==> src/rtl/shift_seq.sv <==
// Multi-cycle sequencer that drives an external combinational barrel shifter for register-specified shifts.
// Optional SHIFT_SEQ_FAST32_EN: LSL/LSR/ASR chunks up to 32, with 32 issued as the shifter's offset-0 encoding.
module shift_seq #(
    parameter int AMT_W = 8
) (
    input  logic             clk,
    input  logic             rst_n,
    input  logic             req_valid,
    output logic             req_ready,
    input  logic [1:0]       req_type,
    input  logic [AMT_W-1:0] req_amount,
    input  logic             req_rrx,
    input  logic [31:0]      req_op,
    input  logic             req_carry_in,
    output logic             resp_valid,
    input  logic             resp_ready,
    output logic [31:0]      resp_result,
    output logic             resp_carry,
    output logic             busy,
    output logic [1:0]       sh_type,
    output logic [4:0]       sh_offset,
    output logic [31:0]      sh_op,
    output logic             sh_carry_in,
    input  logic [31:0]      sh_result,
    input  logic             sh_carry
);

`ifdef SHIFT_SEQ_FAST32_EN
    localparam int CHUNK_CAP = 32;
`else
    localparam int CHUNK_CAP = 31;
`endif
    localparam logic [AMT_W-1:0] CHUNK_MAX = AMT_W'(CHUNK_CAP);
    localparam logic [1:0]       TYPE_ROR  = 2'b11;

    typedef enum logic [1:0] {
        IDLE,
        STEP,
        DONE
    } state_t;

    state_t           state;
    state_t           state_nx;
    logic [1:0]       type_q;
    logic             cin_q;
    logic             rrx_q;
    logic [31:0]      acc;
    logic             cy;
    logic [AMT_W-1:0] rem;

    logic             req_rrx_eff;
    logic             bypass_zero;
    logic             bypass_ror;
    logic [AMT_W-1:0] chunk;
    logic [AMT_W-1:0] rem_nx;
    logic             is_ror;
    logic             last_step;
    logic [4:0]       step_offset;

    // RRX is only meaningful on ROR; a stray req_rrx on other types is ignored.
    assign req_rrx_eff = req_rrx && (req_type == TYPE_ROR);
    assign bypass_zero = !req_rrx_eff && (req_amount == '0);
    assign bypass_ror  = !req_rrx_eff && (req_type == TYPE_ROR) &&
                         (req_amount != '0) && (req_amount[4:0] == 5'd0);

    // A chunk of 32 truncates to offset 0, which the shifter treats as by-32.
    assign is_ror      = (type_q == TYPE_ROR);
    assign chunk       = (rem > CHUNK_MAX) ? CHUNK_MAX : rem;
    assign rem_nx      = rem - chunk;
    assign last_step   = is_ror || (rem_nx == '0);
    assign step_offset = is_ror ? (rrx_q ? 5'd0 : rem[4:0]) : chunk[4:0];

    always_ff @(posedge clk or negedge rst_n) begin
        if (!rst_n) begin
            state <= IDLE;
        end else begin
            state <= state_nx;
        end
    end

    always_comb begin
        state_nx  = state;
        sh_offset = 5'd0;
        case (state)
            IDLE: begin
                if (req_valid) begin
                    state_nx = (bypass_zero || bypass_ror) ? DONE : STEP;
                end
            end
            STEP: begin
                sh_offset = step_offset;
                if (last_step) begin
                    state_nx = DONE;
                end
            end
            DONE: begin
                if (resp_ready) begin
                    state_nx = IDLE;
                end
            end
            default: state_nx = IDLE;
        endcase
    end

    // Accumulator chains shifter passes; cy carries the most recent carry-out.
    always_ff @(posedge clk or negedge rst_n) begin
        if (!rst_n) begin
            type_q <= 2'b00;
            cin_q  <= 1'b0;
            rrx_q  <= 1'b0;
            acc    <= 32'h0;
            cy     <= 1'b0;
            rem    <= '0;
        end else begin
            case (state)
                IDLE: begin
                    if (req_valid) begin
                        type_q <= req_type;
                        cin_q  <= req_carry_in;
                        rrx_q  <= req_rrx_eff;
                        acc    <= req_op;
                        rem    <= req_amount;
                        if (bypass_zero) begin
                            cy <= req_carry_in;
                        end else if (bypass_ror) begin
                            cy <= req_op[31];
                        end
                    end
                end
                STEP: begin
                    acc <= sh_result;
                    cy  <= sh_carry;
                    rem <= is_ror ? '0 : rem_nx;
                end
                default: begin
                end
            endcase
        end
    end

    assign req_ready   = (state == IDLE);
    assign busy        = (state != IDLE);
    assign resp_valid  = (state == DONE);
    assign resp_result = acc;
    assign resp_carry  = cy;
    assign sh_type     = type_q;
    assign sh_op       = acc;
    assign sh_carry_in = cin_q;

endmodule
==> config.mk <==
export PLATFORM = ihp-sg13g2
export DESIGN_NAME = shift_seq
export DESIGN_NICKNAME = d
export VERILOG_FILES = /design/src/rtl/shift_seq.sv
export SDC_FILE = /design/constraint.sdc
export NUM_CORES = 1
export LEC_CHECK = 0
export ABC_AREA = 1
export BUFFER_PORTS_ARGS = -buffer_cell sg13g2_buf_2
export CORE_UTILIZATION = 47
export CTS_CLUSTER_DIAMETER = 60
export CTS_CLUSTER_SIZE = 5
export DETAILED_ROUTE_END_ITERATION = 10
export PLACE_DENSITY = 0.83
export REMOVE_ABC_BUFFERS = 1
export SYNTH_ARGS = -nofsm -noshare
export SYNTH_HDL_FRONTEND = slang
export SYNTH_SLANG_ARGS = --single-unit
==> constraint.sdc <==
create_clock -name clk -period 1.1 [get_ports clk]
set_input_delay 0.11 -clock clk [delete_from_list [all_inputs] [get_ports clk]]
set_output_delay 0.11 -clock clk [all_outputs]
set_load 0.01 [all_outputs]
==> results of run 1 <==
## layout make-up
cell class	count	area share (%)
Multi-Input combinational cell	214	30.2
Inverter	19	1.76
Clock inverter	1	0.0864
Sequential cell	47	36.6
Timing Repair Buffer	206	29.4
Clock buffer	9	2.07
## through the flow
step                area [sq um]  TNS, ns
floorplan                   4270   -13.93
global placement            6040        0
detailed placement          6040        0
CTS                         6220        0
global route                6300   -0.269
finish                      6300        0
## state kept, by name, summed over array words and instances, names as in the netlist
name,count
resp_result,32
rrx_q,1
sh_type,2
resp_carry,1
state,2
rem,8
sh_carry_in,1
## power by group through the flow
stage | Clock, mW | Sequential (mW) | Combinational, mW
after CTS | 0.675 | 3.89 | 3.55
final | 0.654 | 3.88 | 3.68
after detailed placement | 0 | 3.90 | 3.50
after global routing | 0.737 | 3.96 | 4.04
after global placement | 0 | 3.87 | 3.40
after floorplan | 0 | 4.09 | 1.41
## layer usage
metal	up-vias	track usage [%]	share of wire, %
Metal1	1426	-	-
Metal2	1138	22.8	56
Metal3	62	13.2	41
Metal4	0	0	3.1
Metal5	-	0	0
## repair_timing
action | in CTS | in global routing
endpoints found under the setup margin | 5 | 27
gates resized for setup | 2 | 12
pin swaps | 1 | 2
setup buffers | 4 | 5
## kinds of logic (layout without fill, tap and decap cells)
| group | after synthesis | count (layout) |
|---|---|---|
| and+or+nand+nor | 116 | 116 |
| AOI/OAI and AO/OA | 98 | 98 |
| DFF | 47 | 47 |
| buffers and inverters | 66 | 235 |
## worst max-delay path: cells and delay by family, from the launching register on
kind | cells | cell delay [ns]
compound gates | 2 | 0.20
flops | 1 | 0.22
simple gates | 1 | 0.08
buf+inv | 3 | 0.24
## synthesized netlist by cell type
cell,number
sg13g2_a21o_1,1
sg13g2_a21oi_1,83
sg13g2_a21oi_2,2
sg13g2_a22oi_1,5
sg13g2_buf_1,38
sg13g2_buf_2,8
sg13g2_buf_4,1
sg13g2_dfrbpq_1,47
sg13g2_inv_1,17
sg13g2_inv_2,2
sg13g2_nand2_1,24
sg13g2_nand2_2,1
sg13g2_nand2b_1,2
sg13g2_nand3_1,10
sg13g2_nor2_1,39
sg13g2_nor2_2,3
sg13g2_nor2b_1,34
sg13g2_nor2b_2,1
sg13g2_nor3_1,2
sg13g2_o21ai_1,7
## worst max-delay path by stage
stage	endpoint	from	slack [ns]	cells past startpoint
2_1_floorplan	rem[0]	state[0]	-0.53	5
3_3_place_gp	resp_result[20]	state[0]	0.13	8
3_5_place_dp	resp_result[23]	state[0]	0.07	8
4_1_cts	sh_offset[2]	rem[6]	0.01	6
5_1_grt	sh_offset[3]	state[0]	-0.05	6
6_report	sh_offset[3]	state[0]	0.02	6
==> summary.md, run 1 <==
## Layout
- 2300 sq um — register area
- sg13g2_buf_2, sg13g2_a21oi_1, sg13g2_dfrbpq_1 — highest-count cells in the layout ignoring fill and taps
- 36.0% — area added between synthesis and finish
- sg13g2_buf_2 — leading cell type in the layout, fill and taps excluded
- 40.5% — share of cells above drive strength 1
- 1900 sq um — area used by multi-input combinational logic
- 0 — # diodes
- 496 — post-route insts no fill
- 578 — Final #Nets
- 497 — total of fill cells in the finished design
- 67.5% — Core Util, Final

## Synth
- sg13g2_dfrbpq_1, sg13g2_a21oi_1, sg13g2_nor2b_1, sg13g2_nor2_1, sg13g2_buf_1 — leading post-synthesis cells by cell area
- simple AND/OR/NAND/NOR gates — largest family of logic cells by synthesized area
- 14.2 sq um — Mean Syn Cell Area
- 327 — Mapped Cells
- 49.7% — sequential fraction of the synthesis area
- 20.5% — basic-gate share of the synthesized area counting and, or, nand and nor cells
- 4630 sq um — combined area of all synthesized cells
- 47 — flops & latches, synth
- 19.7% — compound-gate portion of the synthesized area
- 49.7% — share of the synthesized area in the top cell type
- sg13g2_dfrbpq_1 — area leader, netlist
- 0% — xor/xnor cell area share of the yosys netlist
- 20 — count of cell types in the netlist
- 1 — Warnings, synthesis
- 0% — multiplexer fraction of the synthesized cell area

## Timing
- 97.8% — final worst-path cycle share
- 0 — total of endpoints with negative setup slack in the final report
- 0.0243 ns — worst path setup slack after routing
- 0.00286 ns — Worst Skew
- 0 — number of pins exceeding their max-slew limit in the final report
- 91.0% — worst-case headroom to the max-slew limit
- 1.08 ns — min Tclk post-route
- yes — unrepaired setup endpoints after global routing
- 0 — pins over their fanout limit
- 0 — Final Hold Vio Count
- 0.227 ns — transition at the pin with the smallest max-transition slack
- 930 MHz — FMAX
- 0.0687 ns — Fin Hold WS

## Worst setup path
- 0.99 ns — Worst EP required
- 0.22 ns — Worst path max stage delay
- resp_result[26] — FF-to-FF End
- flip-flop to primary output — critical path class
- primary output — crit path capture type
- state[0] — worst reg2reg path startpoint
- inv_4 -> nor2_2 -> buf_2 -> a21oi_2 -> a21oi_2 -> buf_2 — cells traversed along the worst timing path
- 5 — CP max FO
- sg13g2_dfrbpq_2 — Critical-path top delay cell
- 9 — depth of the most critical reg-to-reg path
- 0.07 ns — setup slack, reg-to-reg
- 0.97 ns — CP Data Arrival Time
- flip-flop — critical path launch point type

## Floorplanning
- 18000 sq um — overall die area
- 134 um — Chip Width
- 25 — Placement Rows
- 157 — I/O pin cnt
- 49.6% — initial core utilization
- 9340 sq um — placeable core area
- 0 — tap cell count
- 134 um — vertical extent of the die

## Hold path
- input pin to flip-flop — type of the most critical hold path
- req_amount[7] — hold path start
- rem[7] — hold path endpoint
- 3 — hold path depth

## Detailed routing
- 6710 um — Metal2 WL
- 370 um — sum of Metal4 wire segment lengths after detailed routing
- 4 — DRT Pass-1 Iters
- 0 — Remaining DRCs
- 12000 um — total wirelength of the detailed-routed design
- 2626 — via count
- 124 — number of DRC markers in iteration 0
- 24.1 um — average detailed-routed wire length per instance
- 0 — DRT antenna net count
- 4880 um — Metal3 wire len
- 5.29 — drt via density

## Flow run
- 0 — max-cap violation count

## GRT
- 8.72% — total global routing track utilization
- 9 — largest net degree at the start of global routing
- 17500 um — global-route wire length before repair
- 0 — global-route congestion overflow total
- 0 — antenna violations before repair
- 2645 — vias in the first global route

## Placed design
- 477 — placed instance count
- 0.0747 ns — pre-CTS worst setup slack
- 0.610 — global placement routability congestion
- 156 — port bufs
- 10000 um — estimated wirelength of the detail-placed design

## Pwr
- 1300 nW/um^2 — PD cells
- 34.0% — Sw Ratio
- 8.21 mW — PnR Total Power
- 44.8% — combinational share of power
- 0.0133 V — worst vdd rail ir drop
- 8.0% — Clock power frac
- 2.79 mW — switching component of the power
- 47.3% — Sequential Power Share
- 229 nW — leakage power
- 5.42 mW — design internal power

## Clock network
- 9 — cts bufs inserted
- 47 — clock tree sinks
- 0 — hold-fix buffers at CTS
- sg13g2_buf_4 — CTS Root Buffer Type
- 3 — CTS HTree Levels
- built — TritonCTS clock tree
- 0.04 ns — CTS clk-pin slew, worst paths
- 2 — maximum root-to-sink buffer count
- 0.22 ns — later-pin clock latency in the skew report

## Outcome
- finished, final reports clean — status

Power figures use the tool's default switching activity.
==> inputs of run 2 (changes only) <==
--- a/config.mk
+++ b/config.mk
@@ -7,12 +7,16 @@
 export LEC_CHECK = 0
 export ABC_AREA = 1
 export BUFFER_PORTS_ARGS = -buffer_cell sg13g2_buf_2
-export CORE_UTILIZATION = 47
+export CELL_PAD_IN_SITES_DETAIL_PLACEMENT = 0
+export CELL_PAD_IN_SITES_GLOBAL_PLACEMENT = 1
+export CORE_UTILIZATION = 34
+export CTS_BUF_LIST = sg13g2_buf_16
 export CTS_CLUSTER_DIAMETER = 60
 export CTS_CLUSTER_SIZE = 5
 export DETAILED_ROUTE_END_ITERATION = 10
-export PLACE_DENSITY = 0.83
+export PLACE_DENSITY_LB_ADDON = 0.1
 export REMOVE_ABC_BUFFERS = 1
+export SKIP_LAST_GASP = 1
 export SYNTH_ARGS = -nofsm -noshare
 export SYNTH_HDL_FRONTEND = slang
 export SYNTH_SLANG_ARGS = --single-unit
==> run 2 against run 1 <==
Against the previous run:
- final area increased by 6.2%
- worst hold slack improved by 0.060 ns
- sequential power about the same
- sequential cell count unchanged
- via count decreased by 3.1%
- worst setup slack improved by 0.048 ns
- global-route usage decreased by 1.6 points
- critical endpoint is now resp_result[13]
- largest cell class unchanged
==> summary.md, run 2 (synthesized netlist as in run 1, its figures left out) <==
## Worst setup path
- 5 — Bufs and invs on worst path, was 3
- 0.19 ns — Worst path max stage delay, was 0.22 ns
- flip-flop — crit path capture type, was primary output
- flip-flop to flip-flop — critical path class, was flip-flop to primary output
- 9 — depth of the most critical reg-to-reg path, unchanged
- 0.07 ns — setup slack, reg-to-reg, about the same
- 1.07 ns — CP Data Arrival Time, was 0.97 ns
- flip-flop — critical path launch point type, unchanged
- sg13g2_dfrbpq_2 — Critical-path top delay cell, unchanged
- resp_result[13] — end point of the critical path, was sh_offset[3]
- buffers and inverters — family with the most delay on the worst path, unchanged
- state[0] — source of the critical timing path, unchanged
- 1.14 ns — Worst EP required, was 0.99 ns
- state[0] — worst reg2reg path startpoint, unchanged
- 9 — Crit path depth, was 6
- resp_result[13] — FF-to-FF End, was resp_result[26]
- inv_2 -> nor2_2 -> buf_2 -> buf_1 -> buf_8 -> buf_2 -> nor2b_1 -> a21oi_1 -> a21oi_1 — cells traversed along the worst timing path, was inv_4 -> nor2_2 -> buf_2 -> a21oi_2 -> a21oi_2 -> buf_2
- 8 — CP max FO, was 5

## Timing
- 0 — pins over their fanout limit, unchanged
- 0.265 ns — transition at the pin with the smallest max-transition slack, was 0.227 ns
- 0 — Final Hold Vio Count, unchanged
- 0.129 ns — Fin Hold WS, was 0.0687 ns
- 0.00288 ns — Worst Skew, was 0.00286 ns
- 93.4% — final worst-path cycle share, was 97.8%
- 974 MHz — FMAX, was 930 MHz
- 0.0728 ns — worst path setup slack after routing, was 0.0243 ns
- 0 ns — setup_tns, unchanged
- 1.03 ns — min Tclk post-route, was 1.08 ns
- yes — unrepaired setup endpoints after global routing, unchanged
- 0 — number of pins exceeding their max-slew limit in the final report, unchanged
- 0 — total of endpoints with negative setup slack in the final report, unchanged
- 89.5% — worst-case headroom to the max-slew limit, was 91.0%

## Detailed routing
- 5.12 — drt via density, was 5.29
- 0 — Remaining DRCs, unchanged
- 0 — DRT antenna net count, unchanged
- 12300 um — total wirelength of the detailed-routed design, was 12000 um
- 2544 — via count, was 2626
- 4 — DRT Pass-1 Iters, unchanged
- 24.8 um — average detailed-routed wire length per instance, was 24.1 um
- 100 — number of DRC markers in iteration 0, was 124

## Floorplanning
- 23000 sq um — overall die area, was 18000 sq um
- 30 — Placement Rows, was 25
- 13200 sq um — placeable core area, was 9340 sq um
- 157 — I/O pin cnt, unchanged
- 0 — tap cell count, unchanged
- 152 um — vertical extent of the die, was 134 um
- 35.2% — initial core utilization, was 49.6%
- 152 um — Chip Width, was 134 um

## Clock network
- sg13g2_buf_16 — CTS Root Buffer Type, was sg13g2_buf_4
- 0.16 ns — later-pin clock latency in the skew report, was 0.22 ns
- built — TritonCTS clock tree, unchanged
- 3 — CTS HTree Levels, unchanged
- 9 — cts bufs inserted, unchanged
- 0.02 ns — CTS clk-pin slew, worst paths, was 0.04 ns
- 47 — clock tree sinks, unchanged
- 2 — maximum root-to-sink buffer count, unchanged
- 0 — hold-fix buffers at CTS, unchanged

## Layout
- 2310 sq um — register area, was 2300 sq um
- 32 — Largest register FFs, unchanged
- 497 — post-route insts no fill, was 496
- 808 — total of fill cells in the finished design, was 497
- sg13g2_buf_2 — leading cell type in the layout, fill and taps excluded, unchanged
- sg13g2_buf_2, sg13g2_a21oi_1, sg13g2_dfrbpq_1 — highest-count cells in the layout ignoring fill and taps, unchanged
- 41.4% — share of cells above drive strength 1, was 40.5%
- 579 — Final #Nets, was 578
- 44.5% — area added between synthesis and finish, was 36.0%
- 1890 sq um — area used by multi-input combinational logic, was 1900 sq um
- 0 — # diodes, unchanged

## GRT
- 0 — global-route congestion overflow total, unchanged
- 2717 — vias in the first global route, was 2645
- 7.14% — total global routing track utilization, was 8.72%
- 18500 um — global-route wire length before repair, was 17500 um
- 0 — antenna violations before repair, unchanged
- 9 — largest net degree at the start of global routing, unchanged

## Pwr
- 448 nW — leakage power, was 229 nW
- 1410 nW/um^2 — PD cells, was 1300 nW/um^2
- 9.43 mW — PnR Total Power, was 8.21 mW
- 0.0157 V — worst vdd rail ir drop, was 0.0133 V

## Placed design
- 0.599 — global placement routability congestion, was 0.610
- 0.0730 ns — pre-CTS worst setup slack, was 0.0747 ns
- 156 — port bufs, unchanged
- 10400 um — estimated wirelength of the detail-placed design, was 10000 um
- 478 — placed instance count, was 477

## Hold path
- input pin to flip-flop — type of the most critical hold path, unchanged

## Flow run
- 0 — max-cap violation count, unchanged

## Outcome
- finished, final reports clean — status, unchanged

run 2: cell types whose count changed in the layout (fill, tap and decap cells not counted), sizes merged:
cell,change
buf,+1
run 2: how the worst min path moves through the flow:
stage	cells after the start	to	slack (ns)	start
floorplan	0	rem[0]	0.21	rst_n
global placement	2	resp_carry	0.28	resp_carry
detailed placement	2	resp_carry	0.28	resp_carry
CTS	3	rem[7]	0.12	req_amount[7]
global route	3	sh_type[0]	0.13	req_type[0]
finish	3	rem[7]	0.13	req_amount[7]
run 2: layout make-up:
type                    instances  area share (%)
inverters                      19            1.60
clock buffers                   9            6.10
repair buffers                207            29.6
multi-input cells             214            28.2
clock inverters                 1          0.0813
flip-flops and latches         47            34.4
run 2: through the flow:
step	utilization [%]	instance area, sq um
after CTS	49.7	6550
after global placement	46.3	6100
after detailed placement	46.3	6100
after floorplan	-	4270
final	50.8	6700
after global routing	50.8	6700
run 2: worst register-to-register path, delay by kind of cell, from the launching register on:
kind	cells	stage delay, ns
buf+inv	5	0.46
simple gates	2	0.11
flops	1	0.19
compound gates	2	0.15
run 2: power by group:
group	internal [mW]	total [mW]	switching, mW
logic	1.82	3.82	2.00
registers	3.50	3.90	0.395
clock network	1.19	1.71	0.519
run 2: layer usage:
metal   wire length [um]  GRT usage (%)  share of wire [%]
Metal2              6990           18.7                 57
Metal3              5250           10.9                 43
Metal4               102              0               0.83
Metal5                 0              0                  0
run 2: timing repair:
item,in CTS,in global routing
endpoints found under the setup margin,5,31
gates resized for setup,0,22
setup buffers,4,5
pin swaps,1,4
hold endpoints to repair,0,0
==> inputs of run 3 (changes only) <==
--- a/config.mk
+++ b/config.mk
@@ -15,6 +15,7 @@
 export CTS_CLUSTER_SIZE = 5
 export DETAILED_ROUTE_END_ITERATION = 10
 export PLACE_DENSITY_LB_ADDON = 0.1
+export RECOVER_POWER = 100
 export REMOVE_ABC_BUFFERS = 1
 export SKIP_LAST_GASP = 1
 export SYNTH_ARGS = -nofsm -noshare
==> run 3 against run 2 <==
Against the previous run:
- global-route usage unchanged
- largest power group unchanged
- critical path depth unchanged
- cell count unchanged
- total power decreased by 3.0%
- highest routed layer unchanged
- core utilization decreased by 1.1 points
==> summary.md, run 3 (synthesized netlist as in run 1, its figures left out) <==
## Outcome
- finished, final reports clean — status, unchanged

## Floorplanning
- 23000 sq um — overall die area, unchanged
- 157 — I/O pin cnt, unchanged
- 152 um — Chip Width, unchanged
- 0 — tap cell count, unchanged
- 30 — Placement Rows, unchanged
- 13200 sq um — placeable core area, unchanged
- 152 um — vertical extent of the die, unchanged
- 35.2% — initial core utilization, unchanged

## Worst setup path
- 8 — CP max FO, unchanged
- 1.14 ns — Worst EP required, about the same
- 5 — Bufs and invs on worst path, unchanged
- 1.07 ns — CP Data Arrival Time, about the same
- inv_2 -> nor2_2 -> buf_2 -> buf_1 -> buf_8 -> buf_2 -> nor2b_1 -> a21oi_1 -> a21oi_1 — cells traversed along the worst timing path, unchanged
- 0.19 ns — Worst path max stage delay, about the same
- sg13g2_dfrbpq_2 — Critical-path top delay cell, unchanged
- flip-flop to flip-flop — critical path class, unchanged
- flip-flop — crit path capture type, unchanged
- state[0] — source of the critical timing path, unchanged
- 0.07 ns — setup slack, reg-to-reg, about the same
- state[0] — worst reg2reg path startpoint, unchanged
- flip-flop — critical path launch point type, unchanged
- buffers and inverters — family with the most delay on the worst path, unchanged

## Layout
- 25.6% — share of cells above drive strength 1, was 41.4%
- 0 — # diodes, unchanged
- 1880 sq um — area used by multi-input combinational logic, was 1890 sq um
- sg13g2_buf_1 — leading cell type in the layout, fill and taps excluded, was sg13g2_buf_2
- 2310 sq um — register area, unchanged
- 844 — total of fill cells in the finished design, was 808
- 32 — Largest register FFs, unchanged
- sg13g2_buf_1, sg13g2_buf_2, sg13g2_a21oi_1 — highest-count cells in the layout ignoring fill and taps, was sg13g2_buf_2, sg13g2_a21oi_1, sg13g2_dfrbpq_1
- 6550 sq um — final std cell area, no fill, was 6700 sq um
- 579 — Final #Nets, unchanged
- 41.3% — area added between synthesis and finish, was 44.5%

## Hold path
- req_amount[7] — hold path start, unchanged
- input pin to flip-flop — type of the most critical hold path, unchanged

## Pwr
- 1400 nW/um^2 — PD cells, was 1410 nW/um^2
- 0.0156 V — worst vdd rail ir drop, was 0.0157 V
- 448 nW — leakage power, about the same
- 9.15 mW — PnR Total Power, was 9.43 mW

## GRT
- 0 — antenna violations before repair, unchanged
- 9 — largest net degree at the start of global routing, unchanged
- 18500 um — global-route wire length before repair, unchanged
- 7.14% — total global routing track utilization, unchanged
- 0 — global-route congestion overflow total, unchanged
- 2717 — vias in the first global route, unchanged

## Detailed routing
- 0 — Remaining DRCs, unchanged
- 2553 — via count, was 2544
- 5.14 — drt via density, was 5.12
- 0 — DRT antenna net count, unchanged
- 12300 um — total wirelength of the detailed-routed design, about the same
- 24.7 um — average detailed-routed wire length per instance, was 24.8 um
- 4 — DRT Pass-1 Iters, unchanged
- 82 — number of DRC markers in iteration 0, was 100

## Timing
- 93.8% — final worst-path cycle share, was 93.4%
- 969 MHz — FMAX, was 974 MHz
- yes — unrepaired setup endpoints after global routing, unchanged
- 0 — number of pins exceeding their max-slew limit in the final report, unchanged
- 0.00282 ns — Worst Skew, was 0.00288 ns
- 89.3% — worst-case headroom to the max-slew limit, was 89.5%
- 0 — Final Hold Vio Count, unchanged
- 0.130 ns — Fin Hold WS, was 0.129 ns
- 0 — pins over their fanout limit, unchanged
- 0 — total of endpoints with negative setup slack in the final report, unchanged
- 1.03 ns — min Tclk post-route, about the same
- 0.267 ns — transition at the pin with the smallest max-transition slack, was 0.265 ns

## Flow run
- 0 — max-cap violation count, unchanged

## Placed design
- 6100 sq um — Post-Place Cell Area, unchanged
- 156 — port bufs, unchanged
- 0.599 — global placement routability congestion, unchanged
- 10400 um — estimated wirelength of the detail-placed design, unchanged

## Clock network
- 9 — cts bufs inserted, unchanged
- 2 — maximum root-to-sink buffer count, unchanged
- sg13g2_buf_16 — CTS Root Buffer Type, unchanged
- 47 — clock tree sinks, unchanged
- 0.16 ns — later-pin clock latency in the skew report, about the same
- 0.02 ns — CTS clk-pin slew, worst paths, about the same
- built — TritonCTS clock tree, unchanged
- 3 — CTS HTree Levels, unchanged

[run 3: cell count changes in the layout (fill, tap and decap cells not counted)]
cell           change
sg13g2_nor2_2      -1
sg13g2_nor2_1      +1
sg13g2_buf_4       -1
sg13g2_buf_2      -77
sg13g2_buf_1      +78
[run 3: final cells by class]
type	count	area share, %
flip-flops and latches	47	35.2
clock inverters	1	0.0831
multi-input cells	214	28.8
clock buffers	9	6.24
repair buffers	207	28.0
inverters	19	1.64
[run 3: path summary, 6_finish.rpt]
kind | cells past startpoint | end
worst max register to register | 9 | resp_result[13]
worst max-delay path | 9 | resp_result[13]
worst min-delay path | 3 | rem[7]
min in group asynchronous | 1 | resp_result[3]
worst min register to register | 2 | resp_carry
max in group asynchronous | 3 | resp_result[27]
[run 3: timing repair]
| action | CTS | global route |
|---|---|---|
| pin swaps | 1 | 4 |
| endpoints found under the setup margin | 5 | 31 |
| hold buffers | 0 | 0 |
| gates cloned | 0 | 0 |
| setup buffers | 4 | 5 |
| endpoints found under the hold margin | 0 | 0 |
| gates resized for setup | 0 | 22 |
[run 3: routing by layer]
| layer | vias to the layer above | wire length, um | global-route usage [%] |
|---|---|---|---|
| Metal4 | 0 | 127 | 0 |
| Metal1 | 1428 | - | - |
| Metal3 | 26 | 5290 | 10.9 |
| Metal5 | - | 0 | 0 |
| Metal2 | 1099 | 6870 | 18.7 |
[run 3: through the flow]
step                      instances  util [%]  TNS [ns]  setup WS (ns)
after floorplan                 280         -    -13.93         -0.529
after global placement          478      46.3         0         0.0909
after detailed placement        478      46.3         0         0.0730
after CTS                       492      49.7   -0.0410        -0.0145
after global routing            497      49.7    -0.121        -0.0188
final                           497      49.7         0         0.0680
[run 3: worst reg2reg max path, stage delays in order (launching register included)]
cell and delay, ns:
sg13g2_dfrbpq_2 0.19, sg13g2_inv_2 0.04, sg13g2_nor2_2 0.07, sg13g2_buf_2 0.11
sg13g2_buf_1 0.11, sg13g2_buf_8 0.10, sg13g2_buf_2 0.09, sg13g2_nor2b_1 0.04
sg13g2_a21oi_1 0.09, sg13g2_a21oi_1 0.07
[run 3: power breakdown]
part	total [mW]	internal (mW)	switching, mW
clock	1.70	1.19	0.513
sequential	3.88	3.50	0.381
combinational	3.56	1.55	2.01
total	9.15	6.25	2.90
